===== src/rtl/gray_pkg.sv =====
// Shared definitions for the Gray encoder and its decoder-side consumers.
//   - state_e    : encoder FSM states
//   - DEC_MAX    : default highest legal decimal digit
//   - GRAY_WIDTH : default digit / Gray word width
//   - bin2gray() : binary-to-Gray conversion. It works on a 32-bit container,
//                  so callers narrow the result to their own WIDTH.
package gray_pkg;

    localparam int GRAY_WIDTH = 4;
    localparam int DEC_MAX    = 9;

    typedef enum logic [0:0] {
        IDLE  = 1'b0,
        SWEEP = 1'b1
    } state_e;

    function automatic logic [31:0] bin2gray(input logic [31:0] b);
        return b ^ (b >> 1);
    endfunction

endpackage


===== src/rtl/dec_to_gray_encoder_if.sv =====
// Handshake bundle between a digit source / Gray sink and the encoder.
//   slave  : encoder side (consumes digits, produces Gray words)
//   master : environment side
// Signals: in_valid/in_ready/in_dec (digit input), sweep_start/sweep_busy,
//          out_valid/out_ready/out_gray/out_err (Gray output)
interface dec_to_gray_encoder_if #(parameter int WIDTH = 4);

    logic             in_valid;
    logic             in_ready;
    logic [WIDTH-1:0] in_dec;
    logic             sweep_start;
    logic             sweep_busy;
    logic             out_valid;
    logic             out_ready;
    logic [WIDTH-1:0] out_gray;
    logic             out_err;

    modport slave (
        input  in_valid, in_dec, sweep_start, out_ready,
        output in_ready, sweep_busy, out_valid, out_gray, out_err
    );

    modport master (
        output in_valid, in_dec, sweep_start, out_ready,
        input  in_ready, sweep_busy, out_valid, out_gray, out_err
    );

endinterface


===== src/rtl/gray_out_stage.sv =====
// Single-entry valid/ready output register carrying a Gray word and its error flag.
// Ports: i_clk, i_rst (async active-high), i_load (write a new entry),
//        i_data/i_err (entry contents), i_ready (downstream accepts),
//        o_valid/o_data/o_err (registered entry).
// The caller only raises i_load when the entry is free or is being taken
// this cycle, so a load never overwrites a word that has not transferred.
module gray_out_stage #(
    parameter int WIDTH = 4
) (
    input  logic             i_clk,
    input  logic             i_rst,
    input  logic             i_load,
    input  logic [WIDTH-1:0] i_data,
    input  logic             i_err,
    input  logic             i_ready,
    output logic             o_valid,
    output logic [WIDTH-1:0] o_data,
    output logic             o_err
);

    logic             r_valid;
    logic [WIDTH-1:0] r_data;
    logic             r_err;

    // Entry register: load new word, or empty it once the word is taken.
    always_ff @(posedge i_clk or posedge i_rst) begin
        if (i_rst) begin
            r_valid <= 1'b0;
            r_data  <= '0;
            r_err   <= 1'b0;
        end else if (i_load) begin
            r_valid <= 1'b1;
            r_data  <= i_data;
            r_err   <= i_err;
        end else if (r_valid && i_ready) begin
            r_valid <= 1'b0;
        end else begin
            r_valid <= r_valid;
        end
    end

    assign o_valid = r_valid;
    assign o_data  = r_data;
    assign o_err   = r_err;

endmodule


===== src/rtl/dec_to_gray_encoder.sv =====
// Decimal-digit to Gray encoder with an auto-sweep mode for decoder bring-up.
// Ports: clk, rst (async active-high), bus (slave modport of dec_to_gray_encoder_if).
//   Digit path: an accepted digit appears as a registered Gray word one cycle later.
//               Digits above MAX_DEC produce Gray 0 with out_err set.
//   Sweep path: a sweep_start pulse in IDLE emits gray(0..MAX_DEC) once, in order,
//               honouring backpressure. sweep_busy is high while words remain to load.
module dec_to_gray_encoder
    import gray_pkg::*;
#(
    parameter int WIDTH   = GRAY_WIDTH,
    parameter int MAX_DEC = DEC_MAX
) (
    input  logic                   clk,
    input  logic                   rst,
    dec_to_gray_encoder_if.slave   bus
);

    localparam logic [WIDTH-1:0] MAX_W = WIDTH'(MAX_DEC);

    state_e           r_state;
    state_e           w_state_nxt;
    logic [WIDTH-1:0] r_cnt;
    logic [WIDTH-1:0] w_cnt_nxt;

    logic             w_stage_free;
    logic             w_in_ready;
    logic             w_accept;
    logic             w_sweep_load;
    logic             w_load;
    logic [WIDTH-1:0] w_data;
    logic             w_err;

    logic             w_out_valid;
    logic [WIDTH-1:0] w_out_gray;
    logic             w_out_err;

    // The output entry can take a word when empty or being drained this cycle.
    assign w_stage_free = !w_out_valid || bus.out_ready;
    assign w_in_ready   = (r_state == IDLE) && !bus.sweep_start && w_stage_free;
    assign w_accept     = bus.in_valid && w_in_ready;
    assign w_sweep_load = (r_state == SWEEP) && w_stage_free;

    // State register and sweep counter.
    always_ff @(posedge clk or posedge rst) begin
        if (rst) begin
            r_state <= IDLE;
            r_cnt   <= '0;
        end else begin
            r_state <= w_state_nxt;
            r_cnt   <= w_cnt_nxt;
        end
    end

    // Next-state logic; the last sweep word returns to IDLE on the edge it loads.
    always_comb begin
        w_state_nxt = r_state;
        w_cnt_nxt   = r_cnt;
        case (r_state)
            IDLE: begin
                if (bus.sweep_start) begin
                    w_state_nxt = SWEEP;
                    w_cnt_nxt   = '0;
                end else begin
                    w_state_nxt = IDLE;
                end
            end
            SWEEP: begin
                if (w_sweep_load && (r_cnt == MAX_W)) begin
                    w_state_nxt = IDLE;
                    w_cnt_nxt   = '0;
                end else if (w_sweep_load) begin
                    w_cnt_nxt   = r_cnt + WIDTH'(1);
                end else begin
                    w_cnt_nxt   = r_cnt;
                end
            end
            default: begin
                w_state_nxt = IDLE;
                w_cnt_nxt   = '0;
            end
        endcase
    end

    // Output logic: select the word to load and range-check accepted digits.
    always_comb begin
        w_load = w_accept || w_sweep_load;
        w_data = '0;
        w_err  = 1'b0;
        if (r_state == SWEEP) begin
            w_data = WIDTH'(bin2gray(32'(r_cnt)));
            w_err  = 1'b0;
        end else if (bus.in_dec > MAX_W) begin
            w_data = '0;
            w_err  = 1'b1;
        end else begin
            w_data = WIDTH'(bin2gray(32'(bus.in_dec)));
            w_err  = 1'b0;
        end
    end

    gray_out_stage #(.WIDTH(WIDTH)) u_out_stage (
        .i_clk   (clk),
        .i_rst   (rst),
        .i_load  (w_load),
        .i_data  (w_data),
        .i_err   (w_err),
        .i_ready (bus.out_ready),
        .o_valid (w_out_valid),
        .o_data  (w_out_gray),
        .o_err   (w_out_err)
    );

    assign bus.in_ready   = w_in_ready;
    assign bus.sweep_busy = (r_state == SWEEP);
    assign bus.out_valid  = w_out_valid;
    assign bus.out_gray   = w_out_gray;
    assign bus.out_err    = w_out_err;

endmodule

===== src/flat_wrapper.sv =====
// flat-port wrapper written by rule: the top's interface ports become plain ports
module dec_to_gray_encoder_flat import gray_pkg::*;
#(
    parameter int WIDTH   = GRAY_WIDTH,
    parameter int MAX_DEC = DEC_MAX
)
  (clk, rst, bus_in_valid, bus_in_dec, bus_sweep_start, bus_out_ready, bus_in_ready, bus_sweep_busy, bus_out_valid, bus_out_gray, bus_out_err);
  dec_to_gray_encoder_if #(.WIDTH(WIDTH)) bus_i ();
  input  logic clk;
  input  logic rst;
  input wire logic [$bits(bus_i.in_valid)-1:0] bus_in_valid;
  input wire logic [$bits(bus_i.in_dec)-1:0] bus_in_dec;
  input wire logic [$bits(bus_i.sweep_start)-1:0] bus_sweep_start;
  input wire logic [$bits(bus_i.out_ready)-1:0] bus_out_ready;
  output wire logic [$bits(bus_i.in_ready)-1:0] bus_in_ready;
  output wire logic [$bits(bus_i.sweep_busy)-1:0] bus_sweep_busy;
  output wire logic [$bits(bus_i.out_valid)-1:0] bus_out_valid;
  output wire logic [$bits(bus_i.out_gray)-1:0] bus_out_gray;
  output wire logic [$bits(bus_i.out_err)-1:0] bus_out_err;
  assign bus_i.in_valid = bus_in_valid;
  assign bus_i.in_dec = bus_in_dec;
  assign bus_i.sweep_start = bus_sweep_start;
  assign bus_i.out_ready = bus_out_ready;
  assign bus_in_ready = bus_i.in_ready;
  assign bus_sweep_busy = bus_i.sweep_busy;
  assign bus_out_valid = bus_i.out_valid;
  assign bus_out_gray = bus_i.out_gray;
  assign bus_out_err = bus_i.out_err;
  dec_to_gray_encoder #(.WIDTH(WIDTH), .MAX_DEC(MAX_DEC)) u_core (.clk(clk), .rst(rst), .bus(bus_i));
endmodule

===== config.mk =====
export PLATFORM = ihp-sg13g2
export DESIGN_NAME = dec_to_gray_encoder_flat
export DESIGN_NICKNAME = d
export VERILOG_FILES = /design/src/rtl/gray_pkg.sv /design/src/rtl/dec_to_gray_encoder_if.sv /design/src/rtl/gray_out_stage.sv /design/src/rtl/dec_to_gray_encoder.sv /design/src/flat_wrapper.sv
export SDC_FILE = /design/constraint.sdc
export NUM_CORES = 1
export LEC_CHECK = 0
export CAP_MARGIN = 20
export CELL_PAD_IN_SITES_DETAIL_PLACEMENT = 1
export CELL_PAD_IN_SITES_GLOBAL_PLACEMENT = 1
export CORE_AREA = 18 18 81 84
export CTS_BUF_LIST = sg13g2_buf_4 sg13g2_buf_8
export DETAILED_ROUTE_END_ITERATION = 7
export DIE_AREA = 0 0 99 102
export DONT_BUFFER_PORTS = 1
export MAX_ROUTING_LAYER = Metal4
export PLACE_DENSITY = 0.64
export SETUP_SLACK_MARGIN = 0.3
export SLEW_MARGIN = 10
export SYNTH_ARGS = -nofsm -noshare
export SYNTH_HDL_FRONTEND = slang
export SYNTH_SLANG_ARGS = --single-unit

===== constraint.sdc =====
create_clock -name clk -period 2.15 [get_ports clk]
set_input_delay 0.3225 -clock clk [delete_from_list [all_inputs] [get_ports clk]]
set_output_delay 0.3225 -clock clk [all_outputs]
set_load 0.03 [all_outputs]

== Word-level counts from Yosys, hierarchy flattened ==
Index checks and enable logic that the tools add are counted.

* Flip-flop bits (word level): 11
* Output and inout port bits: 8
* Word-level logic and storage cells: 38
* Bits of input ports: 9

* Add/subtract/negate cells: 1
* Reductions and logical operators: 12
* Order comparisons: 1
* Bitwise gates (word level): 3
* Muxes and demuxes: 13
* Equality and inequality tests: 3

{| class="wikitable"
|+ Operators by type and width
! operator !! number
|-
| 4-bit 2-to-1 mux || 5
|-
| 4-bit case mux with 2 select lines || 1
|-
| 4-bit by 3-bit XOR with 4-bit output || 2
|-
| 1-bit logical AND || 6
|-
| 1-bit 2-to-1 mux || 6
|-
| 4-bit by 1-bit adder with 4-bit output (second input constant) || 1
|-
| 4-bit == test (second input constant) || 1
|-
| 4-bit > comparator (second input constant) || 1
|-
| 3-bit != test (second input constant) || 1
|-
| 1-bit zero test || 2
|-
| 1-bit logical OR || 2
|-
| 2-bit != test (second input constant) || 1
|-
| 1-bit case mux with 2 select lines || 1
|-
| 2-bit AND reduction || 1
|-
| 2-bit nonzero test || 1
|-
| 1-bit inverter || 1
|}

== Logic depth before layout (Yosys ltp) ==
Gate-level depths: netlist of run 1.

* Depth after elaboration: 6
* Mapped depth: 5
* Mapped depth without buffers: 4

== Cells and area by module ==
A second synthesis of run 1 with hierarchy kept.

* Cells, all modules: 78
* Area total of the unflattened synthesis: 1228.3 um2

{| class="wikitable"
|+ Modules (own cells, without submodules)
! module !! instances !! cells an instance !! area each (um2)
|-
| dec_to_gray_encoder || 1 || 64 || 820.1
|-
| gray_out_stage || 1 || 14 || 408.2
|}

== Worst setup path after synthesis of run 1 ==
No wires, ideal clock.

* Path kind: register to output
* Start: register u_core.r_state, in the netlist u_core.bus.sweep_busy
* End: output bus_in_ready
* Arrival time: 0.696 ns
* Path slack: 1.132 ns
* Data required time: 1.827 ns
* Cell stages (with the launch flop): 4
* Cells stage by stage: dfrbpq_1 -> buf_8 -> nor2_1 -> and2_1

* Longest elaborated chain between the ends: 3

{| class="wikitable"
|+ Ends and longest elaborated chain
! what !! RTL line !! text
|-
| start: declaration || dec_to_gray_encoder.sv:20 || <nowiki>state_e r_state;</nowiki>
|-
| start signal: assignment || dec_to_gray_encoder.sv:49 || <nowiki>r_state <= w_state_nxt;</nowiki>
|-
| 1-bit inverter || dec_to_gray_encoder.sv:39 || <nowiki>assign w_in_ready = (r_state == IDLE) && !bus.sweep_start && w_stage_free;</nowiki>
|-
| 1-bit logical AND (2 in a row) || dec_to_gray_encoder.sv:39 ||
|-
| end: declaration || flat_wrapper.sv:15 || <nowiki>output wire logic [$bits(bus_i.in_ready)-1:0] bus_in_ready;</nowiki>
|}

No other way between the ends.

== Final worst setup path of run 1 ==
Same ends and word-level chain as after synthesis.

==> flow_results.xml, run 1 <==
<?xml version="1.0" encoding="UTF-8"?>
<metrics>
  <group name="layout">
    <metric name="fin_cells" unit="">82</metric>
    <metric name="register_area" unit="um2">539</metric>
    <metric name="post-route-util" unit="">0.306</metric>
    <metric name="area_of_combinational_cells_with_multiple_inputs" unit="um2">581</metric>
    <metric name="mostFrequentLayoutCell" unit="">dfrbpq_1</metric>
    <metric name="insertedDiodeCount" unit="">0</metric>
    <metric name="final_layout_size_suffix_gt1_frac" unit="">0.0854</metric>
    <metric name="syn_to_final_growth" unit="%">4.64</metric>
    <metric name="final_net_count" unit="">92</metric>
    <metric name="filler_cell_count" unit="">302</metric>
    <metric name="final_design_area_no_fill" unit="mm2">0.00123</metric>
    <metric name="top_library_cells_by_usage_in_the_layout_fill_and_taps_aside" unit="">dfrbpq_1 (11), a21oi_1 (7)</metric>
  </group>
  <group name="detailed_routing">
    <metric name="metal4RoutedLength" unit="um">47</metric>
    <metric name="vias_per_cell" unit="">6.68</metric>
    <metric name="detailedRoute.firstPassIterationCount" unit="">4</metric>
    <metric name="detail_route.drc_violations" unit="">0</metric>
    <metric name="highest_metal_layer_used_by_the_detailed_router" unit="">Metal4</metric>
    <metric name="metal2_length" unit="um">1110</metric>
    <metric name="postRouteAntennaNets" unit="">0</metric>
    <metric name="dr_wl_metal3" unit="um">1070</metric>
    <metric name="drt-total-wl" unit="um">2230</metric>
    <metric name="initialDrtViolationCount" unit="">55</metric>
    <metric name="detailroute.via_count" unit="">548</metric>
    <metric name="routedWlPerCell" unit="um">27.1</metric>
  </group>
  <group name="global_route">
    <metric name="antenna_found_initial" unit="">0</metric>
    <metric name="overflow" unit="">0</metric>
    <metric name="grt_pass1_vias" unit="">560</metric>
    <metric name="pin_count_of_the_biggest_net_entering_global_routing" unit="">9</metric>
    <metric name="groute.usage.overall" unit="">0.0462</metric>
    <metric name="global_route_wire_length_before_repair" unit="um">3660</metric>
  </group>
  <group name="logic_synthesis">
    <metric name="yosys.area.top_type_share" unit="">0.460</metric>
    <metric name="yosys_most_used_dff" unit="">dfrbpq_1</metric>
    <metric name="syn_area" unit="mm2">0.00117</metric>
    <metric name="synth-seq-area-share" unit="">0.460</metric>
    <metric name="synthDistinctLibCells" unit="">24</metric>
    <metric name="synth.avg_cell_area" unit="um2">15.6</metric>
    <metric name="synth-warning-count" unit="">1</metric>
    <metric name="synth.top_cells.by_area" unit="">dfrbpq_1 (46%), a21oi_1 (5.4%), a21o_1 (4.3%)</metric>
    <metric name="synthesis.nets" unit="">84</metric>
    <metric name="yosys.area.top_type" unit="">dfrbpq_1</metric>
    <metric name="postSynthRegisterBits" unit="">11</metric>
    <metric name="netlist_instances" unit="">75</metric>
  </group>
  <group name="clock_tree">
    <metric name="cts.repair_timing.setup_buffer_count" unit="">0</metric>
    <metric name="cts-buffers-inserted" unit="">3</metric>
    <metric name="root_buffer_cell" unit="">buf_4</metric>
    <metric name="clkSlewWorstSetupHoldPaths" unit="ps">50</metric>
    <metric name="clock_tree_from_tritoncts" unit="">built</metric>
    <metric name="holdBufCountCts" unit="">0</metric>
    <metric name="cts-htree-levels" unit="">1</metric>
    <metric name="tritoncts_num_sinks" unit="">11</metric>
    <metric name="insertion_delay" unit="ps">170</metric>
    <metric name="clock_path_buffers" unit="">2</metric>
    <metric name="post_cts.resized_instances" unit="">0</metric>
  </group>
  <group name="setup_path">
    <metric name="cp-start-kind" unit="">register</metric>
    <metric name="cp.arrival" unit="ps">990</metric>
    <metric name="criticalPathCategory" unit="">register to primary output</metric>
    <metric name="data_required_time_of_the_worst_path" unit="ps">1830</metric>
    <metric name="cp-end-kind" unit="">primary output</metric>
    <metric name="cp_max_fo" unit="">8</metric>
  </group>
  <group name="sta">
    <metric name="worst-slew-pin-transition" unit="ps">335</metric>
    <metric name="final-setup-viol-count" unit="">0</metric>
    <metric name="unrepaired_setup_endpoints_after_global_routing" unit="">no</metric>
    <metric name="fmax" unit="MHz">763</metric>
    <metric name="fin_setup_tns" unit="ps">0</metric>
    <metric name="post-route-min-period" unit="ps">1310</metric>
    <metric name="hold_violations" unit="">0</metric>
    <metric name="worst_case_headroom_to_the_max_slew_limit" unit="">0.866</metric>
    <metric name="maxSlewViolCount" unit="">0</metric>
    <metric name="finalCritPeriodShare" unit="">0.610</metric>
    <metric name="drv_fanout" unit="">0</metric>
    <metric name="worst_clock_skew" unit="ps">4.35</metric>
  </group>
  <group name="run">
    <metric name="max_cap_viol_count" unit="">0</metric>
  </group>
  <group name="pwr">
    <metric name="vdd_drop_max" unit="uV">1990</metric>
    <metric name="total_leakage_power" unit="uW">0.169</metric>
    <metric name="powerDensity" unit="mW/mm2">622</metric>
  </group>
  <group name="floorplanning">
    <metric name="die-area" unit="mm2">0.0101</metric>
    <metric name="die_h" unit="um">102</metric>
    <metric name="core_area" unit="mm2">0.00401</metric>
    <metric name="floorplan.rows" unit="">17</metric>
    <metric name="dieWidth" unit="um">99</metric>
    <metric name="start_util" unit="">0.292</metric>
    <metric name="well_tap_cells" unit="">0</metric>
    <metric name="io_pins" unit="">17</metric>
  </group>
  <group name="place">
    <metric name="routabilityCongestion" unit="">0.556</metric>
    <metric name="placed_cell_area" unit="mm2">0.00118</metric>
    <metric name="numPlacedInstances" unit="">78</metric>
    <metric name="io_buffers" unit="">0</metric>
    <metric name="dp_hpwl" unit="um">1810</metric>
  </group>
  <group name="hold_path">
    <metric name="classification_of_the_worst_slack_hold_path" unit="">input pin to register</metric>
  </group>
  <group name="status">
    <metric name="run_status" unit="">complete, no violations</metric>
  </group>
</metrics>
[metal layers]
layer,global-route usage,vias up
Metal1,-,282
Metal2,0.0842,252
Metal3,0.0528,14
Metal4,0,0
Metal5,-,-
[cells in the mapped netlist (2+ instances only)]
cell / n
xor2_1: 2
inv_1: 4
nor3_1: 3
nor2_1: 5
o21ai_1: 5
a21o_1: 4
nand2_1: 5
dfrbpq_1: 11
nor2b_1: 5
nand3_1: 4
nand2b_1: 5
and2_1: 2
a21oi_1: 7
a221oi_1: 2
a22oi_1: 2
[cells by family after synthesis]
family	Yosys count	share of synthesized area
multiplexers	1	0.0170
buffers and inverters	6	0.0449
flip-flops	11	0.460
AND/OR/NAND/NOR	34	0.262
XOR/XNOR	3	0.0372
AO/OA/AOI/OAI	20	0.180
[report_power, final]
part	switching, uW	internal [uW]
clock network	46.7	52.8
registers	82.8	382
logic	98.0	101
[critical path: stages (launching register included)]
cell      delay, ps
dfrbpq_1        190
buf_1           140
nor2_1          250
and2_1          240
[final cells by class]
class | count | share of cell area
clock buffers | 3 | 0.0355
clock inverters | 1 | 0.00444
inverters | 4 | 0.0178
multi-input cells | 58 | 0.473
flip-flops and latches | 11 | 0.439
repair buffers | 5 | 0.0296
[stage by stage]
stage               setup WS (ps)  hold WS, ps  power [uW]
floorplan                    1130          304         628
global placement             1020          338         669
detailed placement           1020          337         672
CTS                           813          333         772
global route                  720          335         820
finish                        839          336         763
[flip-flops by register name, summed over array words and instances (netlist names)]
register / cells
u_core.u_out_stage.o_err: 1
u_core.u_out_stage.o_valid: 1
u_core.u_out_stage.o_data: 4
u_core.r_cnt: 4
u_core.bus.sweep_busy: 1
[worst paths after layout]
path / startpoint / end / slack, ps / depth (start not counted)
setup / recovery: u_core.bus.sweep_busy / bus_in_ready / 840 / 3
hold / removal: bus_out_ready / u_core.u_out_stage.o_err / 340 / 2
setup reg to reg: u_core.u_out_stage.o_valid / u_core.u_out_stage.o_data[0] / 1080 / 4
hold reg to reg: u_core.r_cnt[2] / u_core.r_cnt[2] / 350 / 2
max in group asynchronous: rst / u_core.r_cnt[1] / 1500 / 2
min in group asynchronous: rst / u_core.u_out_stage.o_data[0] / 420 / 1
Power figures use the tool's default switching activity.
==> run 2: changes to the inputs <==
Settings changed: ABC_AREA set to 1, PLACE_DENSITY 0.64 to 0.69.
Clock period 2.15 ns to 1.1 ns, I/O delays scaled along.
==> run 2 against run 1 <==
Setup slack worse by 650 ps. Largest cell class unchanged. Highest routed layer unchanged. Register-to-register slack worse by 890 ps. Worst hold slack worse by 210 ps. Largest power group unchanged.
==> flow_results.xml, run 2 <==
<?xml version="1.0" encoding="UTF-8"?>
<metrics>
  <group name="detailed_routing">
    <metric name="detail_route.drc_violations" unit="">0</metric>
    <metric name="routedWlPerCell" unit="um">25.8</metric>
    <metric name="drt-total-wl" unit="um">2940</metric>
    <metric name="initialDrtViolationCount" unit="">51</metric>
    <metric name="detailroute.via_count" unit="">675</metric>
    <metric name="metal2_length" unit="um">1740</metric>
    <metric name="vias_per_cell" unit="">5.92</metric>
    <metric name="postRouteAntennaNets" unit="">0</metric>
    <metric name="dr_wl_metal3" unit="um">1120</metric>
    <metric name="metal4RoutedLength" unit="um">86</metric>
    <metric name="detailedRoute.firstPassIterationCount" unit="">4</metric>
  </group>
  <group name="floorplanning">
    <metric name="well_tap_cells" unit="">0</metric>
    <metric name="die-area" unit="mm2">0.0101</metric>
    <metric name="start_util" unit="">0.303</metric>
    <metric name="dieWidth" unit="um">99</metric>
    <metric name="floorplan.rows" unit="">17</metric>
    <metric name="io_pins" unit="">17</metric>
    <metric name="die_h" unit="um">102</metric>
    <metric name="core_area" unit="mm2">0.00401</metric>
  </group>
  <group name="layout">
    <metric name="final_design_area_no_fill" unit="mm2">0.00152</metric>
    <metric name="final_layout_size_suffix_gt1_frac" unit="">0.272</metric>
    <metric name="filler_cell_count" unit="">313</metric>
    <metric name="mostFrequentLayoutCell" unit="">nand2_1</metric>
    <metric name="final_net_count" unit="">124</metric>
    <metric name="post-route-util" unit="">0.380</metric>
    <metric name="top_library_cells_by_usage_in_the_layout_fill_and_taps_aside" unit="">nand2_1 (16), buf_1 (14), nand3_1 (12)</metric>
    <metric name="insertedDiodeCount" unit="">0</metric>
    <metric name="syn_to_final_growth" unit="%">25.4</metric>
  </group>
  <group name="sta">
    <metric name="unrepaired_setup_endpoints_after_global_routing" unit="">yes</metric>
    <metric name="fin_setup_tns" unit="ps">0</metric>
    <metric name="finalCritPeriodShare" unit="">0.827</metric>
    <metric name="fmax" unit="MHz">1100</metric>
    <metric name="drv_fanout" unit="">0</metric>
    <metric name="worst_case_headroom_to_the_max_slew_limit" unit="">0.912</metric>
    <metric name="post-route-min-period" unit="ps">909</metric>
    <metric name="worst-slew-pin-transition" unit="ps">220</metric>
    <metric name="final-setup-viol-count" unit="">0</metric>
    <metric name="maxSlewViolCount" unit="">0</metric>
    <metric name="worst_clock_skew" unit="ps">0.756</metric>
    <metric name="hold_violations" unit="">0</metric>
  </group>
  <group name="setup_path">
    <metric name="crit_path_start" unit="">u_core.bus.sweep_busy</metric>
    <metric name="criticalPathCategory" unit="">register to register</metric>
    <metric name="timing.reg2reg.setup_slack" unit="ps">190</metric>
    <metric name="cp-end-kind" unit="">register</metric>
    <metric name="critical_path.reg2reg.startpoint" unit="">u_core.bus.sweep_busy</metric>
    <metric name="worst_path_max_delay_cell" unit="">dfrbpq_2</metric>
    <metric name="path_cells" unit="">inv_8, nand4_1, buf_4, buf_4, nand3_1, nand2_1</metric>
    <metric name="crit_path_max_incr_delay" unit="ps">290</metric>
    <metric name="worst_r2r_path_depth" unit="">6</metric>
    <metric name="timing.critical_path.mode_cell" unit="">buf_4</metric>
    <metric name="cp-start-kind" unit="">register</metric>
    <metric name="crit-reg2reg-capture" unit="">u_core.u_out_stage.o_err</metric>
    <metric name="data_required_time_of_the_worst_path" unit="ps">1150</metric>
    <metric name="cp_max_fo" unit="">6</metric>
    <metric name="crit_path_end" unit="">u_core.u_out_stage.o_err</metric>
    <metric name="cp.arrival" unit="ps">960</metric>
  </group>
  <group name="logic_synthesis">
    <metric name="synth.most_common_cell" unit="">nand2_1</metric>
    <metric name="synth-seq-area-share" unit="">0.444</metric>
    <metric name="synthDistinctLibCells" unit="">16</metric>
    <metric name="synth.avg_cell_area" unit="um2">13.6</metric>
    <metric name="synth_top_cells_by_count" unit="">nand2_1 (22), nand3_1 (12), dfrbpq_1 (11), inv_1 (11), nor2_1 (9)</metric>
    <metric name="yosys.area.top_type_share" unit="">0.444</metric>
    <metric name="netlist_instances" unit="">89</metric>
    <metric name="postSynthRegisterBits" unit="">11</metric>
    <metric name="synthesis.nets" unit="">98</metric>
    <metric name="synth.top_cells.by_area" unit="">dfrbpq_1 (44%), nand2_1 (13%), nand3_1 (9.0%)</metric>
    <metric name="syn_area" unit="mm2">0.00121</metric>
    <metric name="synth-warning-count" unit="">1</metric>
    <metric name="yosys_most_used_dff" unit="">dfrbpq_1</metric>
    <metric name="yosys.area.top_type" unit="">dfrbpq_1</metric>
  </group>
  <group name="place">
    <metric name="io_buffers" unit="">0</metric>
    <metric name="dp_hpwl" unit="um">2110</metric>
    <metric name="placed_cell_area" unit="mm2">0.00121</metric>
    <metric name="routabilityCongestion" unit="">0.550</metric>
  </group>
  <group name="clock_tree">
    <metric name="tritoncts_num_sinks" unit="">11</metric>
    <metric name="insertion_delay" unit="ps">170</metric>
    <metric name="clock_tree_from_tritoncts" unit="">built</metric>
    <metric name="cts-htree-levels" unit="">1</metric>
    <metric name="clock_path_buffers" unit="">2</metric>
    <metric name="clkSlewWorstSetupHoldPaths" unit="ps">40</metric>
    <metric name="root_buffer_cell" unit="">buf_4</metric>
    <metric name="cts-buffers-inserted" unit="">3</metric>
    <metric name="holdBufCountCts" unit="">0</metric>
  </group>
  <group name="pwr">
    <metric name="report.power.total" unit="uW">1800</metric>
    <metric name="vdd_drop_max" unit="uV">8190</metric>
    <metric name="total_leakage_power" unit="uW">0.150</metric>
    <metric name="powerDensity" unit="mW/mm2">1180</metric>
  </group>
  <group name="status">
    <metric name="run_status" unit="">complete, no violations</metric>
  </group>
  <group name="hold_path">
    <metric name="classification_of_the_worst_slack_hold_path" unit="">input pin to register</metric>
  </group>
  <group name="global_route">
    <metric name="antenna_found_initial" unit="">0</metric>
    <metric name="global_route_wire_length_before_repair" unit="um">4460</metric>
    <metric name="groute.usage.overall" unit="">0.0572</metric>
    <metric name="pin_count_of_the_biggest_net_entering_global_routing" unit="">9</metric>
    <metric name="overflow" unit="">0</metric>
    <metric name="grt_pass1_vias" unit="">655</metric>
  </group>
  <group name="run">
    <metric name="max_cap_viol_count" unit="">0</metric>
  </group>
</metrics>
## run 2: changes by cell type after synthesis, moves of 2 or more
| cell | change |
|---|---|
| nand2_1 | +17 |
| nand3_1 | +8 |
| inv_1 | +7 |
| a21o_1 | -4 |
| nor2_1 | +4 |
| a21oi_1 | -3 |
| nand2_2 | +3 |
| nand2b_1 | -3 |
| nor2b_1 | -3 |
| a221oi_1 | -2 |
| a22oi_1 | -2 |
| and2_1 | -2 |
| nor3_1 | -2 |
## run 2: layout make-up
class                   instances  area (um2)  area share
multi-input cells              65         601       0.395
flip-flops and latches         11         541       0.355
repair buffers                 22         249       0.163
inverters                      12        83.5      0.0548
clock buffers                   3        43.5      0.0286
clock inverters                 1        5.44     0.00358
## run 2: critical path, delay by kind of cell (launching register included)
family / cells / cell delay, ps
DFF: 1 / 290
buffers and inverters: 3 / 260
and+or+nand+nor: 3 / 250
## run 2: where the power goes
group	total, uW	internal [uW]	switching [uW]
logic	684	315	369
registers	931	756	176
clock network	187	103	84.4
## run 2: cells by family (layout without fill, tap and decap cells)
group | Yosys count | after routing | synth area share
simple gates | 54 | 54 | 0.368
xor+xnor | 1 | 1 | 0.0120
compound gates | 10 | 10 | 0.0747
buf+inv | 13 | 38 | 0.102
flops | 11 | 11 | 0.444
## run 2: what timing repair did
| action | CTS | global route |
|---|---|---|
| setup buffers | 12 | 6 |
| setup endpoints to repair | 11 | 12 |
| resized for setup | 6 | 14 |
| pin swaps | 2 | 14 |
## run 2: per-layer routing
metal   GRT usage  share of wire  up-vias
Metal5          -              0        -
Metal4          0          0.029        0
Metal3     0.0583           0.38       17
Metal2      0.113           0.59      308
Metal1          -              -      350
## run 2: worst min path at each step
stage                                          end    startpoint  slack [ps]  cells past startpoint
after floorplan           u_core.u_out_stage.o_err  bus_in_valid         270                      2
after global placement    u_core.u_out_stage.o_err  bus_in_valid         280                      2
after detailed placement  u_core.u_out_stage.o_err  bus_in_valid         290                      2
after CTS                 u_core.u_out_stage.o_err  bus_in_valid         110                      2
after global routing      u_core.u_out_stage.o_err  bus_in_valid         130                      2
final                     u_core.u_out_stage.o_err  bus_in_valid         130                      2
## run 2: metrics by stage
stage,setup WS [ps],hold slack [ps],std cells
6_report,191,129,114
5_1_grt,144,128,114
4_1_cts,205,108,108
3_5_place_dp,119,289,92
3_3_place_gp,172,284,92
2_1_floorplan,209,272,89
